`config.mk`:
```
export PLATFORM = ihp-sg13g2
export DESIGN_NAME = spart_rx
export DESIGN_NICKNAME = d
export VERILOG_FILES = /design/src/rtl/spart_rx.sv
export SDC_FILE = /design/constraint.sdc
export NUM_CORES = 1
export LEC_CHECK = 0
export BUFFER_PORTS_ARGS = -buffer_cell sg13g2_buf_2
export CORE_MARGIN = 24
export CORE_UTILIZATION = 35
export DETAILED_ROUTE_END_ITERATION = 6
export PLACE_DENSITY = 0.57
export SLEW_MARGIN = 20
export SYNTH_ARGS = -nofsm -noshare
export SYNTH_HDL_FRONTEND = slang
export SYNTH_SLANG_ARGS = --single-unit
```
`constraint.sdc`:
```
create_clock -name clk -period 0.9 [get_ports clk]
set_input_delay 0 -clock clk [delete_from_list [all_inputs] [get_ports clk]]
set_output_delay 0 -clock clk [all_outputs]
set_load 0.05 [all_outputs]
```
`src/rtl/spart_rx.sv`:
```
// SPART receive engine: 8N1 deserializer driven by the 16x oversample enable,
// with a one-byte receive buffer and data-available / framing / overrun flags.
module spart_rx #(
   parameter int DATA_BITS  = 8,
   parameter int OVERSAMPLE = 16
) (
   input  logic                 clk,
   input  logic                 rst_n,
   input  logic                 rx_baud,
   input  logic                 rxd,
   input  logic                 rx_rd,
   output logic [DATA_BITS-1:0] rx_data,
   output logic                 rda,
   output logic                 framing_err,
   output logic                 overrun
);

   localparam int TICK_W = $clog2(OVERSAMPLE);
   localparam int BIT_W  = $clog2(DATA_BITS + 1);

   localparam logic [TICK_W-1:0] TICK_MID = TICK_W'(OVERSAMPLE / 2 - 1);
   localparam logic [TICK_W-1:0] TICK_END = TICK_W'(OVERSAMPLE - 1);
   localparam logic [BIT_W-1:0]  BIT_LAST = BIT_W'(DATA_BITS - 1);

   typedef enum logic [1:0] {
      IDLE,
      START,
      DATA,
      STOP
   } state_e;

   state_e                 state_q, state_d;
   logic                   rxd_meta_q, rxd_meta_d;
   logic                   rxs_q, rxs_d;
   logic                   rxs_prev_q, rxs_prev_d;
   logic [TICK_W-1:0]      tick_q, tick_d;
   logic [BIT_W-1:0]       bit_q, bit_d;
   logic [DATA_BITS-1:0]   shift_q, shift_d;
   logic [DATA_BITS-1:0]   rx_data_q, rx_data_d;
   logic                   rda_q, rda_d;
   logic                   framing_err_q, framing_err_d;
   logic                   overrun_q, overrun_d;

   logic start_edge;
   logic mid_tick;
   logic end_tick;
   logic load;

   // A start edge needs a high-to-low transition, so a held-low break line
   // cannot re-trigger until it has returned high.
   assign start_edge = rxs_prev_q & ~rxs_q;
   assign mid_tick   = rx_baud && (tick_q == TICK_MID);
   assign end_tick   = rx_baud && (tick_q == TICK_END);
   assign load       = (state_q == STOP) && end_tick;

   // ---------------------------------------------------------------- state register
   // NOTE: sequential blocks use non-blocking assignments only, so every flop
   // samples the pre-edge value of every other flop.
   always_ff @(posedge clk or negedge rst_n) begin
      if (!rst_n) begin
         state_q <= IDLE;
      end else begin
         state_q <= state_d;
      end
   end

   // ---------------------------------------------------------------- next-state logic
   // NOTE: every signal assigned in an always_comb gets a default first, so no
   // path through the block can leave it unassigned and infer a latch.
   always_comb begin
      state_d = state_q;
      unique case (state_q)
         IDLE:  if (start_edge) state_d = START;
         START: if (mid_tick)   state_d = rxs_q ? IDLE : DATA;
         DATA:  if (end_tick && (bit_q == BIT_LAST)) state_d = STOP;
         STOP:  if (end_tick)   state_d = IDLE;
         default:               state_d = IDLE;
      endcase
   end

   // ---------------------------------------------------------------- output / datapath logic
   always_comb begin
      rxd_meta_d    = rxd;
      rxs_d         = rxd_meta_q;
      rxs_prev_d    = rxs_q;
      tick_d        = tick_q;
      bit_d         = bit_q;
      shift_d       = shift_q;
      rx_data_d     = rx_data_q;
      rda_d         = rda_q;
      framing_err_d = framing_err_q;
      overrun_d     = overrun_q;

      unique case (state_q)
         IDLE: begin
            tick_d = '0;
            bit_d  = '0;
         end
         START: begin
            bit_d = '0;
            if (mid_tick) begin
               tick_d = '0;
            end else if (rx_baud) begin
               tick_d = tick_q + TICK_W'(1);
            end
         end
         DATA: begin
            if (end_tick) begin
               tick_d  = '0;
               bit_d   = bit_q + BIT_W'(1);
               shift_d = {rxs_q, shift_q[DATA_BITS-1:1]};
            end else if (rx_baud) begin
               tick_d = tick_q + TICK_W'(1);
            end
         end
         STOP: begin
            if (end_tick) begin
               tick_d = '0;
            end else if (rx_baud) begin
               tick_d = tick_q + TICK_W'(1);
            end
         end
         default: begin
            tick_d = '0;
            bit_d  = '0;
         end
      endcase

      // A completing byte always overwrites the buffer and beats a same-cycle pop.
      if (load) begin
         rx_data_d     = shift_q;
         rda_d         = 1'b1;
         framing_err_d = ~rxs_q;
         overrun_d     = rda_q & ~rx_rd;
      end else if (rx_rd && rda_q) begin
         rda_d         = 1'b0;
         framing_err_d = 1'b0;
         overrun_d     = 1'b0;
      end
   end

   // ---------------------------------------------------------------- datapath registers
   // Synchronizer and edge-history flops reset to the idle-high line level so
   // reset release never looks like a start edge.
   always_ff @(posedge clk or negedge rst_n) begin
      if (!rst_n) begin
         rxd_meta_q    <= 1'b1;
         rxs_q         <= 1'b1;
         rxs_prev_q    <= 1'b1;
         tick_q        <= '0;
         bit_q         <= '0;
         shift_q       <= '0;
         rx_data_q     <= '0;
         rda_q         <= 1'b0;
         framing_err_q <= 1'b0;
         overrun_q     <= 1'b0;
      end else begin
         rxd_meta_q    <= rxd_meta_d;
         rxs_q         <= rxs_d;
         rxs_prev_q    <= rxs_prev_d;
         tick_q        <= tick_d;
         bit_q         <= bit_d;
         shift_q       <= shift_d;
         rx_data_q     <= rx_data_d;
         rda_q         <= rda_d;
         framing_err_q <= framing_err_d;
         overrun_q     <= overrun_d;
      end
   end

   assign rx_data     = rx_data_q;
   assign rda         = rda_q;
   assign framing_err = framing_err_q;
   assign overrun     = overrun_q;

endmodule

```
After elaboration in Yosys (flattened, before gate mapping)
Cells that the tools add are included. Widths: inputs -> output; s select.

Bits in registers: 32. Bits of input ports: 5. Output and inout bits: 11. Word-level logic and storage cells: 57.

Add/sub/neg operators: 2. Eq/ne operators: 11. Muxes and demuxes: 16. Bitwise operators: 4. Reductions and logical operators: 13.

Operators by type and width (number): $mux 4 (4); $pmux 4 s3 (1); $mux 2 (5); $ne 2x2->1 const B (5); $add 4x1->4 const B (2); $eq 4x3->1 const B (2); $pmux 2 s4 (1); $pmux 4 s2 (1); $logic_and 1x1->1 (5); $eq 2x2->1 const B (2); $eq 4x4->1 const B (1); $mux 1 (4); $reduce_and 2->1 (2); $reduce_and 4->1 (1); $reduce_bool 2->1 (2); $reduce_or 2->1 (2); $and 1x1->1 (2); $eq 2x1->1 const B (1); $logic_not 2->1 (1); $not 1->1 (2).

Longest topological paths before layout
Gate-level depths: netlist (run 1).

Word-level depth: 5. Depth in mapped cells: 5. Gate-level depth less buffers: 3.

Least setup slack after synthesis (run 1)
OpenSTA, ideal clock, no wires.

Path type: register to register. From: register tick_q[0]. To: register shift_q[1]. Setup time: 0.118 ns. Data arrival time: 0.880 ns. Data required time: 0.782 ns. Setup slack: -0.098 ns. Stages on the path, launching flop included: 5. Buffers on the path: 1. Clock period less this slack: 0.998 ns. Cell sequence: dfrbpq_1 nand4_1 or3_1 buf_4 mux2_1.

Cells in the longest elaborated chain, start to end: 3.

Ends and longest elaborated chain: start: declaration (RTL line 36) `logic [TICK_W-1:0] tick_q, tick_d;`; start signal: assignment (RTL line 161) `tick_q <= tick_d;`; $eq 4x4->1 (RTL line 53) `assign end_tick = rx_baud && (tick_q == TICK_END);`; $logic_and 1x1->1 (RTL line 53); $reduce_and 2->1 (no source line); end signal: assignment (RTL line 163) `shift_q <= shift_d;`; end: declaration (RTL line 38) `logic [DATA_BITS-1:0] shift_q, shift_d;`.

Every way passes these cells. A chain may end at the register's enable or synchronous reset.

Final worst setup path (run 1)
From: register tick_q[0]. To: register shift_q[3].

The elaborated chain is that of the path after synthesis.

==> impl_metrics.yaml, run 1 <==
status:
  status: "complete, no violations"
drt:
  dr_total_vias: 929
  drt-pass1-iter-count: 5
  vias_per_cell: 5.84
  dr.first_iter.drc_count: 42
  wl_mm: 3.81
  wire_per_inst_um: 24.0
  drcViolationCount: 0
  ant_nets: 0
final_layout:
  design_area_um2: 3010
  fin_util_pct: 45.4
  antenna_cells: 0
  drive_gt1_share_pct: 22.0
  instances_no_fill: 159
  nets: 159
  area_delta_synth_final_pct: 22.9
sta:
  report.final.slew_viol_count: 0
  grt_setup_unrepaired: "true"
  drv_fanout: 0
  post-route-period-util_pct: 99.0
  worstMarginPinSlew_ns: 0.227
  setup_violations: 0
  tns_ns: 0
  hold_violations: 0
  layout_min_cycle_time_ns: 0.891
  max_slew_margin_pct: 90.9
  max_freq_ghz: 1.12
  fin_skew_ns: 0.00391
logic_synthesis:
  ys_types: 21
  synth_seq_area_share_pct: 64.0
  netlist_instances: 106
  ys_seq_elements: 32
  synth_area_leaders: "dfrbpq_1 (64%), mux2_1 (16%), nor2_1 (2.7%)"
  avgSynthCellArea_um2: 23.1
  ys_warn_count: 1
  syn-cell-area_um2: 2450
  syn-num-nets: 111
  netlist.area_leader.share_pct: 64.0
  yosysTopAreaCell: "dfrbpq_1"
global_routing:
  grt_pass1_wl_mm: 6.02
  grt_pass1_vias: 1006
  grt-ovfl-total: 0
  grt_antenna_before_repair: 0
  grt_max_degree: 9
  grt_usage_pct: 3.18
clock_tree:
  ctsHtreeMaxLevel: 3
  cts.clk_slew.worst_paths_ns: 0.04
  clock-root-buffer: "buf_4"
  cts_tree: "built"
  cts_sinks: 32
  worstSkewPairLatency_ns: 0.22
  clock_path_buffers: 2
  cts_made_buffers: 9
pwr:
  power.total_mw: 3.67
  vdd_ir_drop_max_mv: 8.74
  powerDensity_nw_per_um2: 1220
  p_leak_nw: 243
placement:
  io_buffers: 15
  place.gp.congestion: 0.457
  dpl.cell_count: 136
  place_hpwl_mm: 2.77
  place_area_um2: 2720
floorplanning:
  io_pins: 16
  dieArea_um2: 17300
  die_y_um: 132
  rows: 21
  taps: 0
  start_util_pct: 36.9
  die_w_um: 132
  coreArea_um2: 6630
worst_setup_path:
  rrSetupSlack_ns: 0.009
  path_max_fanout: 8
  crit_type: "reg2reg"
  crit_arrival_ns: 0.99
  worst_setup_path_end_kind: "flop"
  required_ns: 1.00
  cp-start-kind: "flop"
flow_run:
  cap_violations: 0
min_path:
  holdCritPathClass: "in2reg"
## cells in the final DEF (no fill, tap or decap), types with 3 or more instances in the layout
cell | Yosys | routed
and2_1 | 6 | 6
dfrbpq_1 | 32 | 29
nor3_2 | 0 | 3
nor2_1 | 9 | 9
xnor2_1 | 3 | 3
buf_4 | 2 | 11
dfrbpq_2 | 0 | 3
o21ai_1 | 3 | 3
inv_1 | 5 | 5
nand3_1 | 4 | 4
nand2_1 | 4 | 4
buf_2 | 0 | 17
buf_1 | 1 | 23
dlygate4sd3_1 | 0 | 4
mux2_1 | 21 | 21
## per-stage QoR
step                setup WS (ns)  hold slack [ns]
CTS                       0.00381          0.00173
detailed placement       0.000413            0.112
floorplan                 -0.0662           0.0508
global route              -0.0391           0.0635
finish                    0.00908           0.0615
global placement          0.00859            0.114
## cells by family (layout without fill, tap and decap cells)
family / count (synthesis) / after routing / synth area share [%]
AOI/OAI and AO/OA: 7 / 7 / 2.74
DFF: 32 / 32 / 64.0
xor gates and xnor gates: 5 / 5 / 2.96
and+or+nand+nor: 33 / 33 / 12.1
buffers and inverters: 8 / 61 / 2.59
muxes: 21 / 21 / 15.6
## final timing paths
kind	startpoint	to	cells after the start
max in group asynchronous	rst_n	overrun$_DFFE_PN0P_	3
worst min register to register	rxd_meta_q$_DFF_PN1_	rxs_prev_d$_DFF_PN1_	0
min in group asynchronous	rst_n	state_q[1]$_DFFE_PN0P_	2
worst max-delay path	tick_q[0]$_DFF_PN0_	shift_q[3]$_DFFE_PN0P_	4
worst max register to register	tick_q[0]$_DFF_PN0_	shift_q[3]$_DFFE_PN0P_	4
worst min-delay path	rx_baud	tick_q[2]$_DFF_PN0_	4
## critical path: stages, from the launching register on
cell and delay, ns:
dfrbpq_2 0.19, nand4_1 0.15, or3_1 0.19, buf_8 0.10, mux2_1 0.14
## state kept, by name (all words and copies together) (netlist names), 2 cells and up
| name | cells |
|---|---|
| shift_q | 8 |
| tick_q | 4 |
| bit_q | 4 |
| state_q | 2 |
| rx_data | 8 |
## area by class of cell
type	count	area, µm²
clock buffer	16	181
fill	395	3620
inverter	5	27.2
multi-input combinational	66	840
sequential	32	1570
timing repair buffer	40	388
## repair_timing
| action | CTS | global route |
|---|---|---|
| setup endpoints to repair | 1 | 22 |
| endpoints found under the hold margin | 4 | 1 |
| setup buffers | 1 | 2 |
| hold buffers | 3 | 1 |
| pin swaps | 1 | 4 |
| resized for setup | 0 | 5 |
## per-layer routing
| metal | share of wire [%] | vias to the layer above | GRT usage (%) | wire [µm] |
|---|---|---|---|---|
| Metal5 | 0.13 | - | 0 | 5 |
| Metal4 | 0.45 | 2 | 0 | 17 |
| Metal3 | 46 | 10 | 5.23 | 1730 |
| Metal2 | 54 | 422 | 7.76 | 2050 |
| Metal1 | - | 495 | - | - |
## Yosys cell counts (all sizes together)
cell and n:
dfrbpq 32, mux2 21, nor2 9, and2 6
inv 5, nand2 4, nand3 4, buf 3
nor3 3, o21ai 3, xnor2 3, a21oi 2
a22oi 2, nand4 2, xor2 2, and4 1
nand2b 1, nand3b 1, or3 1, or4 1
## report_power, final
group	internal [mW]	total, mW	switching, mW
Clock	0.452	0.792	0.340
Sequential	2.19	2.28	0.0902
Combinational	0.271	0.597	0.326
Total	2.91	3.67	0.755
Power figures use the tool's default switching activity.
==> run 2: changes to the inputs <==
--- a/config.mk
+++ b/config.mk
@@ -5,7 +5,9 @@
 export SDC_FILE = /design/constraint.sdc
 export NUM_CORES = 1
 export LEC_CHECK = 0
+export ABC_CLOCK_PERIOD_IN_PS = 900
 export BUFFER_PORTS_ARGS = -buffer_cell sg13g2_buf_2
+export CORE_ASPECT_RATIO = 0.7
 export CORE_MARGIN = 24
 export CORE_UTILIZATION = 35
 export DETAILED_ROUTE_END_ITERATION = 6
==> impl_metrics.yaml, run 2 (same netlist as run 1, synthesis figures left out) <==
status:
  status: "complete, but fails checks"
  violations: "negative setup slack"
clock_tree:
  ctsHtreeMaxLevel: 3
  clock-root-buffer: "buf_4"
  clock_path_buffers: 2
  cts_made_buffers: 9
  cts_sinks: 32
  cts_tree: "built"
  cts.clk_slew.worst_paths_ns: 0.04
  worstSkewPairLatency_ns: 0.22
flow_run:
  cap_violations: 0
final_layout:
  n_fill_cell: 379
  nets: 162
  multi_input_area_um2: 840
  antenna_cells: 0
  layout_commonest_cell: "dfrbpq_1"
  instances_no_fill: 162
  final_cell_mix: "dfrbpq_1 (30), buf_1 (24), mux2_1 (21)"
  regArea_um2: 1570
  fin_util_pct: 47.2
  drive_gt1_share_pct: 22.2
  area_delta_synth_final_pct: 23.6
global_routing:
  grt_usage_pct: 3.41
  grt-ovfl-total: 0
  grt_antenna_before_repair: 0
  grt_pass1_wl_mm: 6.28
  grt_max_degree: 9
  grt_pass1_vias: 1011
floorplanning:
  die_w_um: 148
  taps: 0
  io_pins: 16
  die_y_um: 118
  rows: 17
  start_util_pct: 38.2
  coreArea_um2: 6420
  dieArea_um2: 17500
min_path:
  holdCritPathClass: "in2reg"
drt:
  drt-pass1-iter-count: 4
  dr_total_vias: 912
  ant_nets: 0
  vias_per_cell: 5.63
  dr.first_iter.drc_count: 34
  drcViolationCount: 0
  wl_mm: 4.02
  wire_per_inst_um: 24.8
worst_setup_path:
  cpPeakStageDelay_ns: 0.19
  cp-start-kind: "flop"
  path_max_fanout: 7
  path_cells: "and4_1 -> nand4_1 -> buf_4 -> mux2_1"
  critPathTopFamily: "simple AND/OR/NAND/NOR gates"
  worst_setup_path_end_kind: "flop"
  crit_type: "reg2reg"
  crit_arrival_ns: 1.01
  required_ns: 1.00
  worst_path_max_delay_cell: "dfrbpq_2"
  worst-path-buf-inv: 1
sta:
  max_freq_ghz: 1.09
  grt_setup_unrepaired: "true"
  max_slew_margin_pct: 92.1
  report.final.slew_viol_count: 0
  drv_fanout: 0
  hold_violations: 0
  layout_min_cycle_time_ns: 0.914
  post-route-period-util_pct: 102
  fin_skew_ns: 0.00223
  tns_ns: -0.0515
  setup_ws_ns: -0.0140
  whs_ns: 0.0759
  worstMarginPinSlew_ns: 0.199
  setup_violations: 7
placement:
  place.gp.congestion: 0.484
  io_buffers: 15
  place_hpwl_mm: 2.89
  post-place-ws_ns: 0.00371
  dpl.cell_count: 138
pwr:
  powerDensity_nw_per_um2: 1210
  p_comb_share_pct: 16.7
  vdd_ir_drop_max_mv: 10.5
  p_leak_nw: 227
  power.share.switching_pct: 20.9
  p_switching_mw: 0.770
  p_int_mw: 2.91
  power_frac_clock_pct: 21.4
  seq_power_share_pct: 61.9
-- run 2: worst min-delay path, cell delays in order --
cell	delay, ns
buf_2	0.08
nand3_1	0.06
xor2_1	0.09
nor2_1	0.04
-- run 2: per-stage QoR --
| stage | cell area (µm²) | total power, mW |
|---|---|---|
| 3_3_place_gp | 2720 | 2.84 |
| 2_1_floorplan | 2450 | 2.64 |
| 4_1_cts | 2980 | 3.69 |
| 3_5_place_dp | 2720 | 2.87 |
| 6_report | 3030 | 3.68 |
| 5_1_grt | 3030 | 3.85 |
-- run 2: final cells by class --
cell class | instances | share of cell area [%]
Sequential cell | 32 | 51.9
Multi-Input combinational cell | 66 | 27.7
Timing Repair Buffer | 43 | 13.5
Clock buffer | 16 | 5.99
Inverter | 5 | 0.899
-- run 2: path summary, 6_finish.rpt --
kind / from / end / slack (ns) / cells after the start
max in group asynchronous: rst_n / tick_q[0]$_DFF_PN0_ / 0.27 / 3
setup / recovery: tick_q[0]$_DFF_PN0_ / rx_data[0]$_DFFE_PN0P_ / -0.01 / 4
setup reg to reg: tick_q[0]$_DFF_PN0_ / rx_data[0]$_DFFE_PN0P_ / -0.01 / 4
hold / removal: rx_baud / tick_q[2]$_DFF_PN0_ / 0.08 / 4
min in group asynchronous: rst_n / rx_data[0]$_DFFE_PN0P_ / 0.36 / 2
hold reg to reg: rxd_meta_q$_DFF_PN1_ / rxs_prev_d$_DFF_PN1_ / 0.20 / 0
-- run 2: repair_timing --
item | CTS | global route
setup endpoints to repair | 3 | 23
cloned | 0 | 0
pin swaps | 1 | 9
gates resized for setup | 0 | 7
hold endpoints to repair | 4 | 0
setup buffers | 3 | 2
hold buffers | 4 | 0
-- run 2: routing by layer --
metal / GRT usage (%) / up-vias / routed length, µm
Metal1: - / 499 / -
Metal2: 8.10 / 401 / 2200
Metal5: 0 / - / 5
Metal4: 0 / 2 / 23
Metal3: 5.78 / 10 / 1800
-- run 2: power groups by stage --
| stage | Combinational (mW) | Clock (mW) | Sequential, mW |
|---|---|---|---|
| 4_1_cts | 0.600 | 0.813 | 2.27 |
| 3_5_place_dp | 0.573 | 0 | 2.29 |
| 3_3_place_gp | 0.552 | 0 | 2.29 |
| 6_report | 0.615 | 0.788 | 2.28 |
| 5_1_grt | 0.681 | 0.876 | 2.29 |
| 2_1_floorplan | 0.285 | 0 | 2.36 |
==> run 3: changes to the inputs <==
--- a/config.mk
+++ b/config.mk
@@ -10,8 +10,10 @@
 export CORE_ASPECT_RATIO = 0.7
 export CORE_MARGIN = 24
 export CORE_UTILIZATION = 35
+export CTS_BUF_LIST = sg13g2_buf_4 sg13g2_buf_8 sg13g2_buf_16
 export DETAILED_ROUTE_END_ITERATION = 6
 export PLACE_DENSITY = 0.57
+export SETUP_SLACK_MARGIN = 0.15
 export SLEW_MARGIN = 20
 export SYNTH_ARGS = -nofsm -noshare
 export SYNTH_HDL_FRONTEND = slang
==> impl_metrics.yaml, run 3 (same netlist as run 1, synthesis figures left out) <==
final_layout:
  nets: 165
  final_cell_mix: "dfrbpq_1 (29), mux2_1 (21), buf_2 (20)"
  drive_gt1_share_pct: 23.0
  antenna_cells: 0
  design_area_um2: 3060
  n_fill_cell: 378
  area_delta_synth_final_pct: 24.7
  instances_no_fill: 165
  layout_commonest_cell: "dfrbpq_1"
floorplanning:
  io_pins: 16
  rows: 17
  start_util_pct: 38.2
  die_w_um: 148
  die_y_um: 118
  coreArea_um2: 6420
  dieArea_um2: 17500
  taps: 0
flow_run:
  cap_violations: 0
clock_tree:
  ctsHtreeMaxLevel: 3
  worstSkewPairLatency_ns: 0.22
  cts_tree: "built"
  cts.clk_slew.worst_paths_ns: 0.04
  cts_sinks: 32
  clock-root-buffer: "buf_4"
  cts_made_buffers: 9
  clock_path_buffers: 2
sta:
  tns_ns: -0.609
  whs_ns: 0.0573
  layout_min_cycle_time_ns: 0.951
  worstMarginPinSlew_ns: 0.197
  report.final.slew_viol_count: 0
  post-route-period-util_pct: 106
  max_freq_ghz: 1.05
  setup_violations: 21
  setup_ws_ns: -0.0510
  grt_setup_unrepaired: "true"
  drv_fanout: 0
  max_slew_margin_pct: 92.2
  hold_violations: 0
  fin_skew_ns: 0.00408
worst_setup_path:
  cp-start-kind: "flop"
  path_max_fanout: 8
  crit_type: "reg2reg"
  worst_setup_path_end_kind: "flop"
  required_ns: 1.01
  crit_arrival_ns: 1.06
drt:
  drcViolationCount: 0
  dr_total_vias: 928
  wl_mm: 3.96
  ant_nets: 0
  wire_per_inst_um: 24.0
  dr.first_iter.drc_count: 79
  drt-pass1-iter-count: 4
  vias_per_cell: 5.62
pwr:
  p_switching_mw: 0.793
  power.share.switching_pct: 21.6
  seq_power_share_pct: 62.1
  p_int_mw: 2.88
  p_leak_nw: 226
  power_frac_clock_pct: 20.3
  vdd_ir_drop_max_mv: 12.7
  powerDensity_nw_per_um2: 1200
  p_comb_share_pct: 17.6
placement:
  dpl.cell_count: 140
  io_buffers: 15
  place_area_um2: 2730
  place.gp.congestion: 0.488
  place_hpwl_mm: 2.76
global_routing:
  grt_pass1_wl_mm: 6.24
  grt_pass1_vias: 1002
  grt_usage_pct: 3.43
  grt-ovfl-total: 0
  grt_antenna_before_repair: 0
  grt_max_degree: 9
status:
  status: "complete, but fails checks"
  violations: "negative setup slack"
min_path:
  holdCritPathClass: "in2reg"
-- run 3: cell count changes in the layout (fill, tap and decap cells not counted), sizes merged --
| cell | previous run | this run |
|---|---|---|
| inv | 5 | 12 |
| buf | 55 | 51 |
-- run 3: what timing repair did --
action,in CTS,in global routing
resized for setup,8,4
endpoints found under the setup margin,26,26
hold buffers,4,0
pin swaps,5,4
setup buffers,4,1
endpoints found under the hold margin,4,0
-- run 3: per-stage QoR --
step	total power [mW]	util (%)	setup slack, ns
floorplan	2.64	-	-0.0581
global placement	2.85	42.5	-0.0314
detailed placement	2.86	42.5	-0.0271
CTS	3.66	47.1	-0.00454
global route	3.86	47.6	-0.123
finish	3.67	47.6	-0.0510
-- run 3: path summary, 6_finish.rpt --
path / startpoint / to / slack, ns / cells after the start
max: tick_q[1]$_DFF_PN0_ / shift_q[5]$_DFFE_PN0P_ / -0.05 / 5
min: rx_baud / tick_q[1]$_DFF_PN0_ / 0.06 / 4
min in group asynchronous: rst_n / rx_data[6]$_DFFE_PN0P_ / 0.36 / 2
min reg2reg: rxd_meta_q$_DFF_PN1_ / rxs_prev_d$_DFF_PN1_ / 0.20 / 0
max reg2reg: tick_q[1]$_DFF_PN0_ / shift_q[5]$_DFFE_PN0P_ / -0.05 / 5
max in group asynchronous: rst_n / overrun$_DFFE_PN0P_ / 0.28 / 3
-- run 3: area by class of cell --
cell class	count	area [µm²]	area share (%)
clock buffers	9	131	4.28
clock inverters	7	38.1	1.25
inverters	5	27.2	0.891
multi-input cells	66	840	27.5
flip-flops and latches	32	1570	51.5
repair buffers	46	446	14.6
-- run 3: power groups by stage --
stage               clock, mW  sequential, mW  combinational (mW)
global placement            0            2.28               0.563
global route            0.842            2.30               0.714
finish                  0.744            2.28               0.646
CTS                     0.769            2.27               0.623
floorplan                   0            2.36               0.285
detailed placement          0            2.29               0.573
-- run 3: layer usage --
layer | part of all wire [%] | wire [µm] | up-vias | global-route usage, %
Metal1 | - | - | 505 | -
Metal2 | 50 | 2000 | 410 | 8.12
Metal3 | 48 | 1900 | 11 | 5.84
Metal4 | 1.6 | 63 | 2 | 0
Metal5 | 0 | 0 | - | 0
-- run 3: critical path, stage by stage (launching register included) --
cell and delay (ns):
dfrbpq_2 0.19, buf_2 0.08, nand4_1 0.14, or3_1 0.20
buf_8 0.10, mux2_1 0.13
